`src/rtl/lcd_responder.sv`:
```
// Memory-mapped HD44780-style LCD write port: a 4-entry command/data FIFO drained
// by a timed SETUP/PULSE/HOLD/WAIT strobe sequencer, plus status and control registers.
module lcd_responder #(
    parameter int T_SETUP     = 2,
    parameter int T_PULSE     = 12,
    parameter int T_HOLD      = 2,
    parameter int T_EXEC      = 2000,
    parameter int T_EXEC_LONG = 82000
) (
    input  logic        i_clk,
    input  logic        i_rst_n,
    input  logic        i_sel,
    input  logic [1:0]  i_addr,
    input  logic [31:0] i_wdata,
    input  logic        i_wren,
    output logic [31:0] o_rdata,
    output logic [7:0]  o_lcd_data,
    output logic        o_lcd_rs,
    output logic        o_lcd_rw,
    output logic        o_lcd_en,
    output logic        o_lcd_on,
    output logic        o_lcd_blon
);

    // IDLE: waiting for FIFO | SETUP: bus stable, en low | PULSE: en high
    // HOLD: bus held, en low | WAIT: LCD executing the byte
    localparam logic [2:0] S_IDLE  = 3'd0;
    localparam logic [2:0] S_SETUP = 3'd1;
    localparam logic [2:0] S_PULSE = 3'd2;
    localparam logic [2:0] S_HOLD  = 3'd3;
    localparam logic [2:0] S_WAIT  = 3'd4;

    localparam int MAX_A = (T_SETUP > T_PULSE) ? T_SETUP : T_PULSE;
    localparam int MAX_B = (T_HOLD > T_EXEC) ? T_HOLD : T_EXEC;
    localparam int MAX_C = (MAX_A > MAX_B) ? MAX_A : MAX_B;
    localparam int MAX_T = (MAX_C > T_EXEC_LONG) ? MAX_C : T_EXEC_LONG;
    localparam int CW    = $clog2(MAX_T + 1);

    localparam logic [CW-1:0] LD_SETUP = CW'(T_SETUP - 1);
    localparam logic [CW-1:0] LD_PULSE = CW'(T_PULSE - 1);
    localparam logic [CW-1:0] LD_HOLD  = CW'(T_HOLD - 1);
    localparam logic [CW-1:0] LD_EXEC  = CW'(T_EXEC - 1);
    localparam logic [CW-1:0] LD_LONG  = CW'(T_EXEC_LONG - 1);

    logic [8:0]    mem_q [4];
    logic [8:0]    mem_d [4];
    logic [1:0]    wr_ptr_q, wr_ptr_d;
    logic [1:0]    rd_ptr_q, rd_ptr_d;
    logic [2:0]    count_q, count_d;
    logic          ovf_q, ovf_d;
    logic [1:0]    ctrl_q, ctrl_d;
    logic [2:0]    state_q, state_d;
    logic [CW-1:0] cnt_q, cnt_d;
    logic          rs_q, rs_d;
    logic [7:0]    data_q, data_d;
    logic          en_q, en_d;

    logic       wr, push, push_ok, pop, full, empty, busy, is_long;
    logic [8:0] head;
    logic       unused_wdata;

    assign unused_wdata = ^i_wdata[31:8];

    assign wr      = i_sel & i_wren;
    assign push    = wr & ((i_addr == 2'd0) | (i_addr == 2'd1));
    assign full    = (count_q == 3'd4);
    assign empty   = (count_q == 3'd0);
    assign push_ok = push & ~full;
    assign pop     = (state_q == S_IDLE) & ~empty;
    assign busy    = (state_q != S_IDLE);
    assign head    = mem_q[rd_ptr_q];
    // clear and home need the long execution time; data bytes never do
    assign is_long = ~rs_q & ((data_q == 8'h01) | (data_q == 8'h02));

    always_comb begin
        mem_d    = mem_q;
        wr_ptr_d = wr_ptr_q;
        rd_ptr_d = rd_ptr_q;
        ovf_d    = ovf_q;
        ctrl_d   = ctrl_q;
        if (push_ok) begin
            mem_d[wr_ptr_q] = {(i_addr == 2'd0), i_wdata[7:0]};
            wr_ptr_d        = wr_ptr_q + 2'd1;
        end
        if (pop) begin
            rd_ptr_d = rd_ptr_q + 2'd1;
        end
        count_d = count_q + {2'b00, push_ok} - {2'b00, pop};
        if (wr && (i_addr == 2'd2)) begin
            ovf_d = 1'b0;
        end
        if (push && full) begin
            ovf_d = 1'b1;
        end
        if (wr && (i_addr == 2'd3)) begin
            ctrl_d = i_wdata[1:0];
        end
    end

    always_comb begin
        state_d = state_q;
        cnt_d   = cnt_q;
        rs_d    = rs_q;
        data_d  = data_q;
        case (state_q)
            S_IDLE: begin
                if (!empty) begin
                    state_d = S_SETUP;
                    cnt_d   = LD_SETUP;
                    rs_d    = head[8];
                    data_d  = head[7:0];
                end
            end
            S_SETUP: begin
                if (cnt_q == '0) begin
                    state_d = S_PULSE;
                    cnt_d   = LD_PULSE;
                end else begin
                    cnt_d = cnt_q - 1'b1;
                end
            end
            S_PULSE: begin
                if (cnt_q == '0) begin
                    state_d = S_HOLD;
                    cnt_d   = LD_HOLD;
                end else begin
                    cnt_d = cnt_q - 1'b1;
                end
            end
            S_HOLD: begin
                if (cnt_q == '0) begin
                    state_d = S_WAIT;
                    cnt_d   = is_long ? LD_LONG : LD_EXEC;
                end else begin
                    cnt_d = cnt_q - 1'b1;
                end
            end
            S_WAIT: begin
                if (cnt_q == '0) begin
                    state_d = S_IDLE;
                end else begin
                    cnt_d = cnt_q - 1'b1;
                end
            end
            default: begin
                state_d = S_IDLE;
                cnt_d   = '0;
            end
        endcase
        en_d = (state_d == S_PULSE);
    end

    always_ff @(posedge i_clk or negedge i_rst_n) begin
        if (!i_rst_n) begin
            for (int i = 0; i < 4; i++) begin
                mem_q[i] <= '0;
            end
            wr_ptr_q <= '0;
            rd_ptr_q <= '0;
            count_q  <= '0;
            ovf_q    <= 1'b0;
            ctrl_q   <= '0;
            state_q  <= S_IDLE;
            cnt_q    <= '0;
            rs_q     <= 1'b0;
            data_q   <= '0;
            en_q     <= 1'b0;
        end else begin
            mem_q    <= mem_d;
            wr_ptr_q <= wr_ptr_d;
            rd_ptr_q <= rd_ptr_d;
            count_q  <= count_d;
            ovf_q    <= ovf_d;
            ctrl_q   <= ctrl_d;
            state_q  <= state_d;
            cnt_q    <= cnt_d;
            rs_q     <= rs_d;
            data_q   <= data_d;
            en_q     <= en_d;
        end
    end

    always_comb begin
        o_rdata = '0;
        if (i_sel) begin
            case (i_addr)
                2'd2:    o_rdata = {25'b0, count_q, ovf_q, empty, full, busy};
                2'd3:    o_rdata = {30'b0, ctrl_q};
                default: o_rdata = '0;
            endcase
        end
    end

    assign o_lcd_data = data_q;
    assign o_lcd_rs   = rs_q;
    assign o_lcd_rw   = 1'b0;
    assign o_lcd_en   = en_q;
    assign o_lcd_on   = ctrl_q[0];
    assign o_lcd_blon = ctrl_q[1];

endmodule
```
`config.mk`:
```
export PLATFORM = asap7
export DESIGN_NAME = lcd_responder
export DESIGN_NICKNAME = d
export VERILOG_FILES = /design/src/rtl/lcd_responder.sv
export SDC_FILE = /design/constraint.sdc
export NUM_CORES = 1
export LEC_CHECK = 0
export ABC_AREA = 1
export BUFFER_PORTS_ARGS = -buffer_cell BUFx2_ASAP7_75t_R
export CAP_MARGIN = 15
export CORE_ASPECT_RATIO = 1.5
export CORE_MARGIN = 1
export CORE_UTILIZATION = 53
export CORNER = BC
export CTS_BUF_LIST = BUFx4_ASAP7_75t_R BUFx8_ASAP7_75t_R
export DETAILED_ROUTE_END_ITERATION = 7
export PLACE_DENSITY = 0.8
export SYNTH_ARGS = -nofsm -noshare
export SYNTH_HDL_FRONTEND = slang
export SYNTH_SLANG_ARGS = --single-unit
```
`constraint.sdc`:
```
# times in ps, capacitances in fF
create_clock -name i_clk -period 215 [get_ports i_clk]
set_input_delay 32.25 -clock i_clk [delete_from_list [all_inputs] [get_ports i_clk]]
set_output_delay 32.25 -clock i_clk [all_outputs]
set_load 0.5 [all_outputs]
```
# Yosys cells after proc, flatten, opt, wreduce, memory -nomap -nowiden
# Index checks and enable logic that the tools add are counted.
# W data, S select, Z words.
# totals
word_cells	82
out_inout_bits	45
inputBits	38
ff_bits	76
# op_classes
bitwise_logic	12
muxes	23
eq_ne	13
reduce_logical	12
addsub	5
magnitude_cmp	3
# ops
op	n
$mux W17	6
$pmux W17 S5	1
$bwmux W36	1
$mux W9	3
$bmux W9 S2	1
$demux W9 S2	1
$logic_not A17 Y1	1
$sub A17 B1 Y17 const B	1
$mux W3	5
$pmux W3 S5	1
$pmux W7 S2	1
$eq A3 B2 Y1 const B	3
$eq A8 B1 Y1 const B	1
$eq A8 B2 Y1 const B	1
$mux W7	1
$eq A3 B3 Y1 const B	2
$ge A3 B3 Y1 const B	2
$logic_not A3 Y1	2
$not A2 Y3	2
$and A1 B1 Y1	5
$add A2 B1 Y2 const B	2
$eq A2 B2 Y1 const B	2
$logic_and A1 B1 Y1	4
$ne A2 B2 Y1 const B	2
12 further kinds	17

# Longest topological paths before layout
# depth
depth_word	6
depth_mapped	10
ltp_nobuf	9

# Worst setup path after synthesis
# Ideal clock, no wire load.
# synth_path
path_type	flip-flop to flip-flop
from	register state_q[0]
to	register count_q[2]
setup_slack_ps	-15.2
required_ps	200.3
setup_time_ps	14.7
stages_incl_launch_ff	10
arrival_ps	215.5
synth_period_minus_slack_ps	230.2
path_buffers	2
path_cell_list	DFFASRHQNx1 > BUFx2 > AND2x2 > NAND2x1 > NOR2x1 > INVx1 > BUFx2 > AO21x1 > FAx1 > XOR2x2
# synth_via
elab_chain_cells	3
# synth_rtl
element	line	source
start: declaration	52	logic [2:0] state_q, state_d;
start signal: assignment	175	state_q <= state_d;
$logic_not A3 Y1	69	assign pop = (state_q == S_IDLE) & ~empty;
$and A1 B1 Y1	69	
$sub A3 B1 Y3	88	count_d = count_q + {2'b00, push_ok} - {2'b00, pop};
named net count_d[2]	49	logic [2:0] count_q, count_d;
end signal: assignment	172	count_q <= count_d;
end: declaration	49	
# The timed path passes the listed nets, and every way through them passes these cells.
# A chain may end at the register's enable or synchronous reset.

# Worst setup path in the final report
# layout_path
from	register count_q[2]
to	register count_q[2]
# layout_via
elab_chain_cells	5
word_cells_on_any_way	8
classes_between	2 x add/sub; 1 x eq/ne; 4 x bitwise; 1 x reduce/logical
# layout_rtl
element	line	source
$eq A3 B3 Y1	66	assign full = (count_q == 3'd4);
$not A1 Y1	68	assign push_ok = push & ~full;
$and A1 B1 Y1	68	
$add A3 B1 Y3	88	
$sub A3 B1 Y3 *	88	
named net count_d[2]	49	
# The timed path passes the listed nets; every way through them passes the cells marked *.

==> summary.md <==
| Metric | Value |
|---|---|
| Routed Antenna Nets | `0` |
| Status | `finished clean` |
| Worst path max stage delay | `46 ps` |
| Starting density of the core | `0.540` |
| WL/cell | `1.53 um` |
| Cts bufs inserted | `9` |
| Tmin final | `208 ps` |
| Largest family of logic cells by synthesized area | `simple AND/OR/NAND/NOR gates` |
| Slew Limit Fails | `0` |
| DIE HEIGHT | `15.6 um` |
| Setup TNS Final | `0 ps` |
| N_diodes | `0` |
| Final Hold Vio Count | `0` |
| Fin crit share | `0.969` |
| CTS max path bufs | `2` |
| Class of the worst hold path | `in -> async` |
| WP data required | `251 ps` |
| Crit-path cells | `INVx1, AND3x1, INVx1, AND2x4, XOR2x2, NOR2x1, FAx1, XOR2x2` |
| Inst Count DP | `701` |
| Die Width | `11.1 um` |
| Top Ports | `83` |
| Netlist Area Pre-Place | `65.7 um2` |
| GPL Wtd Cong | `0.532` |
| FILL cells | `657` |
| Finished Cell Area | `77.8 um2` |
| Peak supply drop | `5.26 mV` |
| Crit-path max FO | `6` |
| Total power | `1.60 mW` |
| Area post-placement | `74.9 um2` |
| Leak | `42.0 nW` |
| Vias per cell | `5.83` |
| Area share of the largest cell type after synthesis | `0.438` |
| Setup Viol. Count Final | `0` |
| F_max | `4.80 GHz` |
| Post-synth top area cell | `DFFASRHQNx1` |
| Worst-path clk slew | `18 ps` |
| Simple-gate share of the synthesized area | `0.224` |
| Nets | `666` |
| Initial DRC count | `69` |
| Unrepaired setup endpoints after global routing | `no` |
| Post-DP HPWL | `828 um` |
| Via count of the routed design | `4262` |
| Root buf cell | `BUFx4` |
| Layout cell share with drive strength beyond 1 | `0.258` |
| Synth warn | `1` |
| Global-route wire length before repair | `1.83 mm` |
| Most frequent cells in the layout | `DFFASRHQNx1 (76), TIEHIx1 (76), INVx1 (68)` |
| Syn_area_per_cell | `0.136 um2` |
| Util after Layout | `0.639` |
| Port bufs | `32` |
| H-tree depth | `3` |
| Vias in the first global route | `4171` |
| Crit path kind | `reg -> reg` |
| Post-synthesis register bit count | `76` |
| Number of standard cells in the final layout excluding fillers | `731` |
| Worst path slowest cell | `DFFASRHQNx1` |
| Gate count of the mapped netlist | `482` |
| Setup crit start kind | `flop` |
| CTS tree | `done` |
| Relative max-transition margin | `0.562` |
| Max-Cap Viols | `0` |
| Routed WL | `1.12 mm` |
| Row Count | `50` |
| Top post-synthesis cells by area | `DFFASRHQNx1 (44%), NAND2x1 (7.9%), NOR2x1 (7.3%)` |
| Clk_skew | `2.96 ps` |
| Area share of fa/ha/maj cells after synthesis | `0.00510` |
| XOR/XNOR Fraction of Synth Area | `0.0464` |
| Sequential-to-total area share from yosys stat | `0.438` |
| Largest net degree at the start of global routing | `77` |
| Synth cell types | `32` |
| Total congestion overflow | `0` |
| Drt pass-1 iters | `3` |
| Post-synthesis compound-gate area fraction | `0.187` |
| Core area | `122 um2` |
| DRC | `0` |
| Gr usage total | `0.0811` |
| Die area | `173 um2` |
| CTS Sinks | `76` |
| Tightest Pin Transition | `140 ps` |
| Worst skew pair latency | `47 ps` |
| Setup crit end kind | `flop` |
| CP arrival | `244 ps` |
| Pwr Density | `20500 nW/um2` |
| Synth-to-layout area growth | `18.3%` |
[final timing paths]
check / slack [ps] / to / depth (start not counted) / startpoint
max in group asynchronous: 171 / wr_ptr_q[1]$_DFFE_PN0P_ / 2 / i_rst_n
min in group i_clk: 4 / ovf_q$_DFFE_PN0P_ / 3 / i_wren
worst min register to register: 46 / ovf_q$_DFFE_PN0P_ / 2 / ovf_q$_DFFE_PN0P_
worst min-delay path: 0.1 / cnt_q[9]$_DFFE_PN0P_ / 2 / i_rst_n
worst max register to register: 7 / count_q[2]$_DFF_PN0_ / 8 / count_q[2]$_DFF_PN0_
worst max-delay path: 7 / count_q[2]$_DFF_PN0_ / 8 / count_q[2]$_DFF_PN0_
[logic make-up (layout without fill, tap and decap cells)]
group                    after synthesis  after routing
other                                  2            102
flip-flops                            76             76
AO/OA/AOI/OAI                        117            117
adder cells (fa/ha/maj)                2              2
XOR/XNOR                              19             19
AND/OR/NAND/NOR                      155            155
buffers and inverters                111            160
[report_power, final]
group / total (mW) / switching, mW / internal [mW]
clock network: 0.339 / 0.189 / 0.151
registers: 0.744 / 0.0895 / 0.655
logic: 0.514 / 0.232 / 0.282
[layout make-up]
class,instances,area (um2),area share
Clock buffer,11,1.27,0.0163
Clock inverter,4,0.292,0.00375
Inverter,70,3.09,0.0397
Multi-Input combinational cell,293,30.6,0.393
Sequential cell,76,28.8,0.370
Tap cell,100,2.92,0.0375
Tie cell,102,4.46,0.0573
Timing Repair Buffer,75,6.39,0.0821
[critical path, delay by kind of cell, from the launching register on]
family | cells | cell delay, ps
flops | 1 | 46
buf+inv | 2 | 23
xor+xnor | 2 | 55
fa+ha+maj | 1 | 18
simple gates | 3 | 54
[cells in the mapped netlist]
cell	instances
AO21x1	43
BUFx12f	1
AO221x1	8
OAI22x1	1
NAND2x2	6
NOR2x1	55
XNOR2x2	5
OR4x1	1
NOR3x1	1
AND2x4	1
DFFASRHQNx1	76
FAx1	1
MAJx2	1
NAND2x1	59
AND4x1	1
TIELOx1	1
AND2x2	9
NOR2x2	4
AOI21x1	13
AND3x1	11
AO22x1	3
BUFx6f	2
BUFx2	35
OA21x2	29
XOR2x2	14
TIEHIx1	1
INVx1	69
OAI21x1	20
INVx2	1
OR3x1	1
NAND3x1	6
BUFx3	3
[what timing repair did]
action	in CTS	in global routing
pin swaps	0	4
setup buffers	2	5
hold buffers	5	3
endpoints found under the hold margin	10	6
setup endpoints to repair	1	22
resized for setup	0	1
[sequential cells by signal, indices dropped and copies added, names as in the netlist]
register    cells
cnt_q          17
state_q         3
count_q         3
rd_ptr_q        2
o_lcd_data      8
ctrl_q          2
o_lcd_en        1
ovf_q           1
wr_ptr_q        2
o_lcd_rs        1
mem_q          36
[metrics by stage]
step	setup slack [ps]	hold WS, ps
6_report	6.69	0.129
5_1_grt	0.180	0.0303
4_1_cts	0.727	0.391
3_5_place_dp	-0.604	46.2
3_3_place_gp	4.48	46.0
2_1_floorplan	-0.741	15.3
[routing by layer]
layer / track usage / wire, um / vias to the layer above
M1: - / - / 1682
M2: 0.147 / 337 / 2329
M3: 0.192 / 653 / 191
M4: 0.0200 / 69 / 60
M5: 0.0315 / 56 / 0
M6: 0 / 0 / 0
M7: 0 / 0 / -
No activity file was read; power rests on OpenSTA's default activity.
